## src/rtl/key_evt_pkg.sv

```systemverilog
// Shared definitions for the key event controller: event codes, per-key FSM
// states, queue entry layout and the default timing parameters.
package key_evt_pkg;

  localparam int unsigned NUM_KEYS           = 2;
  localparam int unsigned CLK_DIV_DEFAULT    = 50000;
  localparam int unsigned DB_MS_DEFAULT      = 12;
  localparam int unsigned LONG_MS_DEFAULT    = 500;
  localparam int unsigned REPEAT_MS_DEFAULT  = 100;
  localparam int unsigned FIFO_DEPTH_DEFAULT = 4;

  typedef enum logic [1:0] {
    EVT_PRESS   = 2'b00,
    EVT_RELEASE = 2'b01,
    EVT_LONG    = 2'b10,
    EVT_REPEAT  = 2'b11
  } evt_type_t;

  typedef enum logic [1:0] {
    ST_IDLE  = 2'b00,
    ST_PRESS = 2'b01,
    ST_HOLD  = 2'b10
  } key_fsm_t;

  typedef struct packed {
    logic      key;
    evt_type_t typ;
  } evt_t;

endpackage

```

## src/rtl/key_evt_fifo.sv

```systemverilog
// Event queue: power-of-two circular buffer with a valid/ready consumer side.
// A push is accepted while full provided the head is popped in the same cycle.
module key_evt_fifo #(
  parameter int unsigned DEPTH = 4,
  parameter int unsigned WIDTH = 3
) (
  input  logic             clk,
  input  logic             rst,
  input  logic             push,
  input  logic [WIDTH-1:0] push_data,
  output logic             full,
  output logic             valid,
  input  logic             ready,
  output logic [WIDTH-1:0] data
);

  localparam int unsigned AW = (DEPTH > 1) ? $clog2(DEPTH) : 1;

  logic [WIDTH-1:0] mem [DEPTH];
  logic [AW-1:0]    rd_ptr;
  logic [AW-1:0]    wr_ptr;
  logic [AW:0]      count;
  logic             pop;
  logic             wr;

  assign valid = (count != '0);
  assign full  = (count == (AW + 1)'(DEPTH));
  assign pop   = valid & ready;
  assign wr    = push & (~full | pop);
  assign data  = valid ? mem[rd_ptr] : '0;

  always_ff @(posedge clk) begin
    if (wr) begin
      mem[wr_ptr] <= push_data;
    end
  end

  always_ff @(posedge clk) begin
    if (rst) begin
      rd_ptr <= '0;
      wr_ptr <= '0;
      count  <= '0;
    end else begin
      if (wr) begin
        wr_ptr <= wr_ptr + AW'(1);
      end
      if (pop) begin
        rd_ptr <= rd_ptr + AW'(1);
      end
      case ({wr, pop})
        2'b10:   count <= count + (AW + 1)'(1);
        2'b01:   count <= count - (AW + 1)'(1);
        default: count <= count;
      endcase
    end
  end

endmodule

```

## src/rtl/key_event_ctrl.sv

```systemverilog
// Two-key front end: synchronise, debounce on a sample tick, detect
// press/long/repeat/release per key and queue the events for a consumer.
module key_event_ctrl
  import key_evt_pkg::*;
#(
  parameter int unsigned CLK_DIV    = CLK_DIV_DEFAULT,
  parameter int unsigned DB_MS      = DB_MS_DEFAULT,
  parameter int unsigned LONG_MS    = LONG_MS_DEFAULT,
  parameter int unsigned REPEAT_MS  = REPEAT_MS_DEFAULT,
  parameter int unsigned FIFO_DEPTH = FIFO_DEPTH_DEFAULT
) (
  input  logic       Sys_CLK,
  input  logic       Sys_RST,
  input  logic [1:0] Key_In,
  output logic [1:0] Key_State,
  output logic       Evt_Valid,
  input  logic       Evt_Ready,
  output logic       Evt_Key,
  output logic [1:0] Evt_Type,
  output logic       Ovf,
  input  logic       Ovf_Clr
);

  localparam int unsigned TW       = (CLK_DIV > 1) ? $clog2(CLK_DIV) : 1;
  localparam int unsigned HOLD_MAX = (LONG_MS > REPEAT_MS) ? LONG_MS : REPEAT_MS;
  localparam int unsigned HW       = $clog2(HOLD_MAX + 1);

  logic [1:0]       sync1;
  logic [1:0]       sync2;
  logic [TW-1:0]    tcnt;
  logic             tick;
  logic [DB_MS-1:0] hist     [NUM_KEYS];
  logic [DB_MS-1:0] hist_nxt [NUM_KEYS];

  key_fsm_t         st_q     [NUM_KEYS];
  key_fsm_t         st_d     [NUM_KEYS];
  logic [HW-1:0]    hold_q   [NUM_KEYS];
  logic [HW-1:0]    hold_d   [NUM_KEYS];
  logic [NUM_KEYS-1:0] evt_fire;
  evt_type_t        evt_type [NUM_KEYS];

  logic [NUM_KEYS-1:0] pend_v;
  evt_type_t        pend_t   [NUM_KEYS];
  logic [NUM_KEYS-1:0] drop;
  logic             rr;
  logic             grant_v;
  logic             grant_k;
  logic             fifo_full;
  logic             pop;
  evt_t             push_evt;
  evt_t             head_evt;

  assign tick = (tcnt == TW'(CLK_DIV - 1));

  always_comb begin
    for (int unsigned k = 0; k < NUM_KEYS; k++) begin
      hist_nxt[k] = {hist[k][DB_MS-2:0], sync2[k]};
    end
  end

  always_ff @(posedge Sys_CLK) begin
    if (Sys_RST) begin
      sync1     <= '0;
      sync2     <= '0;
      tcnt      <= '0;
      Key_State <= '0;
      for (int unsigned k = 0; k < NUM_KEYS; k++) begin
        hist[k] <= '0;
      end
    end else begin
      sync1 <= Key_In;
      sync2 <= sync1;
      tcnt  <= tick ? '0 : tcnt + TW'(1);
      if (tick) begin
        for (int unsigned k = 0; k < NUM_KEYS; k++) begin
          hist[k] <= hist_nxt[k];
          if (&hist_nxt[k]) begin
            Key_State[k] <= 1'b1;
          end else if (~|hist_nxt[k]) begin
            Key_State[k] <= 1'b0;
          end
        end
      end
    end
  end

  // Level-based edge detection: the FSM itself remembers the last accepted
  // level, so a rise/fall is seen exactly one cycle after Key_State changes.
  always_comb begin
    for (int unsigned k = 0; k < NUM_KEYS; k++) begin
      st_d[k]     = st_q[k];
      hold_d[k]   = hold_q[k];
      evt_fire[k] = 1'b0;
      evt_type[k] = EVT_PRESS;
      case (st_q[k])
        ST_IDLE: begin
          if (Key_State[k]) begin
            st_d[k]     = ST_PRESS;
            hold_d[k]   = '0;
            evt_fire[k] = 1'b1;
            evt_type[k] = EVT_PRESS;
          end
        end
        ST_PRESS, ST_HOLD: begin
          if (!Key_State[k]) begin
            st_d[k]     = ST_IDLE;
            hold_d[k]   = '0;
            evt_fire[k] = 1'b1;
            evt_type[k] = EVT_RELEASE;
          end else if (tick) begin
            if (st_q[k] == ST_PRESS && hold_q[k] == HW'(LONG_MS - 1)) begin
              st_d[k]     = ST_HOLD;
              hold_d[k]   = '0;
              evt_fire[k] = 1'b1;
              evt_type[k] = EVT_LONG;
            end else if (st_q[k] == ST_HOLD && hold_q[k] == HW'(REPEAT_MS - 1)) begin
              hold_d[k]   = '0;
              evt_fire[k] = 1'b1;
              evt_type[k] = EVT_REPEAT;
            end else begin
              hold_d[k] = hold_q[k] + HW'(1);
            end
          end
        end
        default: st_d[k] = ST_IDLE;
      endcase
    end
  end

  always_ff @(posedge Sys_CLK) begin
    for (int unsigned k = 0; k < NUM_KEYS; k++) begin
      if (Sys_RST) begin
        st_q[k]   <= ST_IDLE;
        hold_q[k] <= '0;
      end else begin
        st_q[k]   <= st_d[k];
        hold_q[k] <= hold_d[k];
      end
    end
  end

  assign pop = Evt_Valid & Evt_Ready;

  always_comb begin
    grant_v = 1'b0;
    grant_k = 1'b0;
    if (!fifo_full || pop) begin
      if (pend_v[rr]) begin
        grant_v = 1'b1;
        grant_k = rr;
      end else if (pend_v[~rr]) begin
        grant_v = 1'b1;
        grant_k = ~rr;
      end
    end
    push_evt = '{key: grant_k, typ: pend_t[grant_k]};
    // A slot being granted this cycle is free for a new event.
    for (int unsigned k = 0; k < NUM_KEYS; k++) begin
      drop[k] = evt_fire[k] & pend_v[k] & ~(grant_v & (grant_k == 1'(k)));
    end
  end

  always_ff @(posedge Sys_CLK) begin
    if (Sys_RST) begin
      pend_v <= '0;
      rr     <= 1'b0;
      Ovf    <= 1'b0;
      for (int unsigned k = 0; k < NUM_KEYS; k++) begin
        pend_t[k] <= EVT_PRESS;
      end
    end else begin
      for (int unsigned k = 0; k < NUM_KEYS; k++) begin
        if (evt_fire[k] && !drop[k]) begin
          pend_v[k] <= 1'b1;
          pend_t[k] <= evt_type[k];
        end else if (grant_v && grant_k == 1'(k)) begin
          pend_v[k] <= 1'b0;
        end
      end
      if (grant_v) begin
        rr <= ~grant_k;
      end
      if (|drop) begin
        Ovf <= 1'b1;
      end else if (Ovf_Clr) begin
        Ovf <= 1'b0;
      end
    end
  end

  key_evt_fifo #(
    .DEPTH(FIFO_DEPTH),
    .WIDTH($bits(evt_t))
  ) u_fifo (
    .clk      (Sys_CLK),
    .rst      (Sys_RST),
    .push     (grant_v),
    .push_data(push_evt),
    .full     (fifo_full),
    .valid    (Evt_Valid),
    .ready    (Evt_Ready),
    .data     (head_evt)
  );

  assign Evt_Key  = head_evt.key;
  assign Evt_Type = head_evt.typ;

endmodule

```

## config.mk

```make
export PLATFORM = ihp-sg13g2
export DESIGN_NAME = key_event_ctrl
export DESIGN_NICKNAME = d
export VERILOG_FILES = /design/src/rtl/key_evt_pkg.sv /design/src/rtl/key_evt_fifo.sv /design/src/rtl/key_event_ctrl.sv
export SDC_FILE = /design/constraint.sdc
export NUM_CORES = 1
export LEC_CHECK = 0
export BUFFER_PORTS_ARGS = -buffer_cell sg13g2_buf_2
export CAP_MARGIN = 5
export CORE_AREA = 30 30 154 157
export CTS_CLUSTER_DIAMETER = 30
export DETAILED_ROUTE_END_ITERATION = 7
export DIE_AREA = 0 0 184 187
export PLACE_DENSITY = 0.79
export SLEW_MARGIN = 40
export SYNTH_ARGS = -nofsm -noshare
export SYNTH_HDL_FRONTEND = slang
export SYNTH_SLANG_ARGS = --single-unit
```

## constraint.sdc

```tcl
create_clock -name Sys_CLK -period 2.01 [get_ports Sys_CLK]
set_input_delay 0.3015 -clock Sys_CLK [delete_from_list [all_inputs] [get_ports Sys_CLK]]
set_output_delay 0.3015 -clock Sys_CLK [all_outputs]
set_load 0.05 [all_outputs]
```

== Word level (Yosys, flattened, before mapping) ==
Memory sizes are Yosys's and may differ from the RTL's. A register that Yosys moved wholly into a read port is not among the register bits.
Index checks and enable logic that the tools add are counted.

* Bits in registers: 33
* RAM bits: 62
* Memories kept: 5

* Add/subtract/negate cells: 7
* Order comparisons: 2
* Equality and inequality tests: 14
* Muxes and demuxes: 90
* Bitwise gates (word level): 22
* Reductions and logical operators: 29

{| class="wikitable"
|+ Memories
! name !! depth !! width !! rd ports !! clocked after Yosys merged registers in !! wr ports !! line !! RTL
|-
| hist || 2 || 12 || 2 || 0 || 2 || key_event_ctrl.sv:32 || <nowiki>logic [DB_MS-1:0] hist [NUM_KEYS];</nowiki>
|-
| hold_q || 2 || 9 || 2 || 0 || 2 || key_event_ctrl.sv:37 || <nowiki>logic [HW-1:0] hold_q [NUM_KEYS];</nowiki>
|-
| u_fifo.mem || 4 || 3 || 1 || 1 || 1 || key_evt_fifo.sv:19 || <nowiki>logic [WIDTH-1:0] mem [DEPTH];</nowiki>
|-
| pend_t || 2 || 2 || 1 || 0 || 2 || key_event_ctrl.sv:43 || <nowiki>evt_type_t pend_t [NUM_KEYS];</nowiki>
|-
| st_q || 2 || 2 || 2 || 0 || 2 || key_event_ctrl.sv:35 || <nowiki>key_fsm_t st_q [NUM_KEYS];</nowiki>
|}

{| class="wikitable"
|+ Operator list
! kind !! number
|-
| 2-to-1 mux 9 bit || 12
|-
| 2-to-1 mux 2 bit || 24
|-
| 2-to-1 mux 1 bit || 44
|-
| case mux 9 bit (2 select lines) || 2
|-
| 2-to-1 mux 12 bit || 2
|-
| AND reduction 12 bit || 2
|-
| OR reduction 12 bit || 2
|-
| adder 9 x 1 -> 9 bit, second input constant || 2
|-
| equality test 9 x 7 -> 1 bit, second input constant || 2
|-
| equality test 9 bit, second input constant || 2
|-
| adder 16 x 1 -> 16 bit, second input constant || 1
|-
| equality test 16 bit, second input constant || 1
|-
| OR 1 bit || 9
|-
| bitwise AND 1 bit || 8
|-
| logical AND 1 bit || 8
|-
| case mux 2 bit (2 select lines) || 2
|-
| nonzero test 2 bit || 4
|-
| OR reduction 2 bit || 4
|-
| equality test 2 x 1 -> 1 bit, second input constant || 3
|-
| equality test 2 bit, second input constant || 3
|-
| case mux 3 bit (2 select lines) || 1
|-
| inverter 1 bit || 5
|-
| adder 2 x 1 -> 2 bit, second input constant || 2
|-
| logical NOT 2 bit || 2
|-
| 11 further kinds || 17
|}

== Depth between registers and ports, before layout ==
Gate-level depths: netlist of the first run.

* Depth in word-level cells: 16
* Depth in mapped cells: 9

== Hierarchy ==
Synthesis of the first run repeated with hierarchy kept, for this count alone.

* Cells, all modules: 578
* Area total of the unflattened synthesis: 9418.3 um^2

{| class="wikitable"
|+ Modules (own cells, without submodules)
! module !! times used !! cells each !! area an instance (um^2) !! sequential area each (um^2)
|-
| key_event_ctrl || 1 || 492 || 7536.8 || 3625.2
|-
| key_evt_fifo || 1 || 86 || 1881.5 || 1028.8
|}

== Least setup slack after synthesis of the first run ==
OpenSTA, ideal clock, no wires.

* Path kind: register -> register
* Start: register tcnt[0]
* End: memory hold_q[1][8] (netlist bit)
* Library setup time: 0.125 ns
* Data arrival time: 1.294 ns
* Path slack: 0.591 ns
* Stages on the path, launching flop included: 9
* Path buffers: 2
* Clock period less this slack: 1.419 ns
* Cells stage by stage: dfrbpq_1 > nand4_1 > buf_4 > nor4_2 > a21o_1 > buf_8 > nand4_1 > or3_1 > a21oi_1

{| class="wikitable"
|+ RTL lines
! element !! line !! RTL
|-
| start: declaration || key_event_ctrl.sv:30 || <nowiki>logic [TW-1:0] tcnt;</nowiki>
|-
| start signal: assignment || key_event_ctrl.sv:73 || <nowiki>tcnt <= tick ? '0 : tcnt + TW'(1);</nowiki>
|-
| end: declaration || key_event_ctrl.sv:37 ||
|}

==> results of run 1 <==
## flip-flops by register name, summed over array words and instances (netlist names), named ones only
register,flops
Key_State,2
Ovf,1
hist,22
hold_q,18
pend_t,4
pend_v,2
rr,1
st_q,4
sync1,2
sync2,2
tcnt,16
u_fifo.count,3
u_fifo.mem,12
u_fifo.rd_ptr,2
u_fifo.wr_ptr,2
## final timing paths
| path | start | end | slack (ns) | cells past startpoint |
|---|---|---|---|---|
| max | tcnt[0] | pend_t[1][0] | 0.36 | 6 |
| min reg2reg | sync1[1] | sync2[1] | 0.26 | 1 |
| max reg2reg | tcnt[0] | pend_t[1][0] | 0.36 | 6 |
| min | Key_In[1] | sync1[1] | 0.12 | 2 |
## stage by stage
stage	cell area (sq um)	setup WS (ns)	power [uW]
after global placement	9760	0.437	2680
after CTS	10200	0.362	3730
final	10200	0.361	3710
after detailed placement	9760	0.378	2680
after global routing	10200	0.216	3800
after floorplan	9720	0.591	2670
## worst max-delay path: cells and delay by family, from the launching register on
family / cells / cell delay [ns]
AOI/OAI and AO/OA: 3 / 0.41
DFF: 1 / 0.23
and+or+nand+nor: 3 / 0.89
## cells in the final DEF (no fill, tap or decap), types with 20 or more instances in the layout
cell type and n:
a21oi_1 43, buf_1 31, dfrbpq_1 95, nand2_1 70, nand4_1 28, nor2_1 64
nor3_1 20, o21ai_1 22, tiehi 95, xor2_1 21
## kinds of logic after synthesis
family,share of synthesized area
AOI/OAI and AO/OA,0.0843
DFF,0.515
other,0.000803
buffers and inverters,0.0414
and+or+nand+nor,0.264
xor gates and xnor gates,0.0562
muxes,0.0387
## area by class of cell
type                            instances  area share
Inverter                               14     0.00751
Clock inverter                          1    0.000536
Tie cell                               95      0.0679
Timing Repair Buffer                   43      0.0329
Clock buffer                           17      0.0386
Multi-Input combinational cell        403       0.394
Sequential cell                        95       0.458
## power groups by stage
stage | Combinational (uW) | Clock, uW | Sequential, uW
after floorplan | 54.8 | 0 | 2610
after global placement | 66.2 | 0 | 2610
after detailed placement | 66.7 | 0 | 2620
after CTS | 67.3 | 1080 | 2590
after global routing | 79.7 | 1140 | 2590
final | 69.8 | 1050 | 2590
## layer usage
layer | track usage | part of all wire | vias up
Metal1 | - | - | 2108
Metal2 | 0.158 | 0.58 | 1676
Metal3 | 0.0749 | 0.37 | 109
Metal4 | 0 | 0.046 | 0
Metal5 | 0 | 0 | -
==> results.ini, run 1 <==
[status]
outcome = finished, violations left
violations = max-fanout violations

[worst_setup_path]
cp_common_cell = o21ai_1
cp.required_ns = 2.22
cp_cell_sequence = nand4_1 -> or4_1 -> nor4_1 -> o21ai_1 -> o21ai_1 -> a21oi_1
cp.arrival_ns = 1.86
slowest_delay_ns = 0.35
cp_slowest_cell = nor4_1
path_max_fanout = 5
worstSetupStartpointType = register
setup.worst_path.class = register to register
worstSetupEndpointType = register

[run]
drv_cap = 0

[global_routing]
antenna_found_initial = 0
grt_pass1_wl_mm = 22.9
overflow = 0
gr-usage-all-layers = 0.0557
grt_pass1_vias = 3864
grt_max_degree = 17

[die]
die-height_um = 187
start_util = 0.587
core_area_sq_um = 15400
taps = 0
fp.dieW_um = 184
row_count = 33
dieArea_sq_um = 34400
ios = 13

[timing]
hold_slack_ns = 0.118
drv_fanout = 1
period_needed_ns = 1.65
max_slew_margin = 0.853
slew_violations = 0
fmax_mhz = 606
setup_viol = 0
rsz0062_at_grt = false
fin_worst_skew_ns = 0.00608
hold_viol = 0
tns_ns = 0
fin_crit_sh = 0.820
tightestPinTransition_ns = 0.369

[detailed_routing]
wirelength_metal2_mm = 7.92
drt_iter0_markers = 206
wl_metal3_mm = 5.00
totalWireLength_mm = 13.5
ant_nets = 0
vias_per_cell = 5.83
vias = 3893
routed-wl-metal4_um = 625
routedWlPerCell_um = 20.3
drc = 0
first_pass_iters = 4

[layout]
finalNonFillerCells = 668
nNetsFinal = 675
multi_input_area_sq_um = 4000
diodes = 0
final_core_util = 0.660
nFillCells = 764
area_growth_pct = 12.3
drive_gt1_frac = 0.0479
regArea_sq_um = 4650

[clock_network]
path_clk_slew_ns = 0.03
cts_hold_buf = 0
clock_sinks = 95
clockRootBuffer = buf_4
cts_made_buffers = 17
cts_tree = built
cts_setup_buffers = 0
ctsResizeCount = 0
cts_buffer_depth = 2
htreeDepth = 4
clk-insertion-delay-late_ns = 0.34

[power]
pwr-share-comb = 0.019
p_leak_uw = 0.368
p_switching_uw = 500
seqPwrFrac = 0.698
power_density_nw_per_um2 = 365
internal_power_uw = 3210
p_clk_frac = 0.283
switching_share = 0.135
vdd_drop_max_v = 0.00578

[logic_synthesis]
synth_area_sq_um = 9040
avgSynthCellArea_sq_um = 16.5
yosysMostFrequentCell = dfrbpq_1
synth_warnings = 1
synth.top_cell.area_share = 0.515
postSynthCellCount = 549
synthTopCellsByCount = 95 x dfrbpq_1, 70 x nand2_1, 64 x nor2_1
synth-seq-cells = 95
synth_area_leader_cell = dfrbpq_1
yosysSeqAreaShare = 0.515
synth_area_leaders = dfrbpq_1 51%, nand2_1 5.6%, nor2_1 5.1%
dominantRegCellSynth = dfrbpq_1
synth_cell_types = 33

[placement]
numPortBuffers = 12
dp_hpwl_mm = 10.5
dpl.cell_count = 650
globalplace.congestion = 0.488

[hold_path]
min_path_type = input port to register

Power figures use the tool's default switching activity.
==> run 2: changes to the inputs <==
--- a/config.mk
+++ b/config.mk
@@ -7,11 +7,11 @@
 export LEC_CHECK = 0
 export BUFFER_PORTS_ARGS = -buffer_cell sg13g2_buf_2
 export CAP_MARGIN = 5
-export CORE_AREA = 30 30 154 157
+export CORE_AREA = 30 30 160 163
 export CTS_CLUSTER_DIAMETER = 30
 export DETAILED_ROUTE_END_ITERATION = 7
-export DIE_AREA = 0 0 184 187
-export PLACE_DENSITY = 0.79
+export DIE_AREA = 0 0 190 193
+export PLACE_DENSITY = 0.76
 export SLEW_MARGIN = 40
 export SYNTH_ARGS = -nofsm -noshare
 export SYNTH_HDL_FRONTEND = slang
==> constraint.sdc (replaced) <==
create_clock -name Sys_CLK -period 1.4 [get_ports Sys_CLK]
set_input_delay 0.21 -clock Sys_CLK [delete_from_list [all_inputs] [get_ports Sys_CLK]]
set_output_delay 0.21 -clock Sys_CLK [all_outputs]
set_load 0.05 [all_outputs]
==> results.ini, run 2 (synthesis gave the netlist of run 1 again) <==
[layout]
multi_input_area_sq_um = 4060  ; +1.4%
nFillCells = 891  ; +17%
layout_commonest_cell = tiehi
top_regs = hist x22, hold_q x18, tcnt x16
largest_register_ffs = 22  ; unchanged
diodes = 0  ; unchanged
final_area_sq_um = 10600  ; +4.0%
layout_common_cells = 95 x tiehi, 94 x dfrbpq_1, 70 x nand2_1
nNetsFinal = 717  ; +6.2%
drive_gt1_frac = 0.0718  ; +0.0239
regMostFlops = hist
area_growth_pct = 16.9
regArea_sq_um = 4660  ; about the same

[placement]
dp_slack_ns = -0.0318  ; -0.410 ns
dp_hpwl_mm = 10.8  ; +2.9%
numPortBuffers = 12  ; unchanged
placed_area_sq_um = 9970  ; +2.2%
globalplace.congestion = 0.478  ; -2.1%

[timing]
rsz0062_at_grt = true
setup_viol = 0  ; unchanged
tightestPinTransition_ns = 0.324  ; -0.0453 ns
hold_viol = 0  ; unchanged
max_slew_margin = 0.871  ; +0.0181
hold_slack_ns = 0.0277  ; -0.0901 ns
setup_ws_ns = 0.0173  ; -0.344 ns
period_needed_ns = 1.38  ; -0.266 ns
fin_worst_skew_ns = 0.00826  ; +0.00218 ns
drv_fanout = 1  ; unchanged
slew_violations = 0  ; unchanged
fin_crit_sh = 0.988  ; +0.167
fmax_mhz = 723  ; +19%

[worst_setup_path]
r2r_cells = 8  ; +2
worstSetupStartpointType = register
cp.required_ns = 1.62  ; -0.60 ns
path_max_fanout = 5  ; unchanged
worstSetupEndpointType = register
cp.arrival_ns = 1.60  ; -0.26 ns
setup.worst_path.class = register to register

[global_routing]
grt_pass1_vias = 3940  ; +2.0%
gr-usage-all-layers = 0.0525  ; -0.00317
grt_max_degree = 17  ; unchanged
grt_pass1_wl_mm = 23.0  ; +0.53%
overflow = 0  ; unchanged
antenna_found_initial = 0  ; unchanged

[clock_network]
htreeDepth = 4  ; unchanged
clock_sinks = 95  ; unchanged
cts_tree = built
cts_buffer_depth = 2  ; unchanged
clk-insertion-delay-late_ns = 0.34  ; about the same
clockRootBuffer = buf_4
path_clk_slew_ns = 0.04  ; about the same
cts_made_buffers = 17  ; unchanged

[die]
fp.dieW_um = 190  ; +3.3%
dieArea_sq_um = 36700  ; +6.6%
start_util = 0.527  ; -0.0602
ios = 13  ; unchanged
row_count = 35  ; +6.1%
taps = 0  ; unchanged
die-height_um = 193  ; +3.2%
core_area_sq_um = 17100  ; +11%

[run]
drv_cap = 0  ; unchanged

[detailed_routing]
vias_per_cell = 5.73  ; -1.7%
totalWireLength_mm = 14.0  ; +3.2%
drt_iter0_markers = 225  ; +9.2%
routedWlPerCell_um = 19.7  ; -2.9%
drc = 0  ; unchanged
ant_nets = 0  ; unchanged
vias = 4068  ; +4.5%
first_pass_iters = 4  ; unchanged

[status]
outcome = finished, violations left
violations = max-fanout violations

[power]
vdd_drop_max_v = 0.00653  ; +13%
power_density_nw_per_um2 = 505  ; +38%
p_leak_uw = 0.455  ; +24%

[hold_path]
min_path_type = input port to register
hold_path_depth = 2  ; unchanged

[run 2: cell count changes in the layout (fill, tap and decap cells not counted), moves of 2 or more]
cell	change
nor4_1	-3
nor4_2	+3
buf_1	+31
nor3_2	+2
nor3_1	-2
buf_2	+8
[run 2: final timing paths]
| kind | slack [ns] | end | start |
|---|---|---|---|
| max reg2reg | 0.02 | hold_q[0][5] | hold_q[0][5] |
| max | 0.02 | hold_q[0][5] | hold_q[0][5] |
| min | 0.03 | sync1[1] | Key_In[1] |
| min reg2reg | 0.27 | sync2[0] | sync1[0] |
[run 2: power breakdown]
group	total, uW	internal [uW]	switching [uW]
combinational	111	42.0	68.6
sequential	3710	3700	8.66
clock	1510	864	649
[run 2: critical path, stage by stage, from the launching register on]
cell and delay (ns):
dfrbpq_1 0.23, nand4_1 0.17, nor3_1 0.23, nand4_1 0.19, a22oi_1 0.11, buf_2 0.12
buf_1 0.08, or2_1 0.10, nor2_1 0.05
[run 2: metrics by stage]
step,setup TNS (ns),util,power (uW),instances
3_5_place_dp,-0.0491,0.581,3850,675
5_1_grt,-0.871,0.616,5480,710
3_3_place_gp,-0.00102,0.581,3850,675
6_report,0,0.616,5340,710
2_1_floorplan,0,-,3830,643
4_1_cts,0,0.605,5370,695
[run 2: area by class of cell]
type | count | area share
flip-flops and latches | 95 | 0.441
multi-input cells | 403 | 0.384
inverters | 14 | 0.00721
repair buffers | 85 | 0.0649
tie cells | 95 | 0.0653
clock inverters | 1 | 0.000515
clock buffers | 17 | 0.0371
[run 2: routing by layer]
layer,vias to the layer above,global-route usage,wire (um)
Metal1,2191,-,-
Metal3,86,0.0756,5570
Metal4,2,0.000617,327
Metal2,1789,0.142,8070
Metal5,-,0,7
[run 2: what timing repair did]
action | 4_1_cts | 5_1_grt
setup endpoints to repair | 5 | 45
pin swaps | 3 | 17
endpoints found under the hold margin | 0 | 1
setup buffers | 2 | 14
resized for setup | 0 | 11
hold buffers | 0 | 1
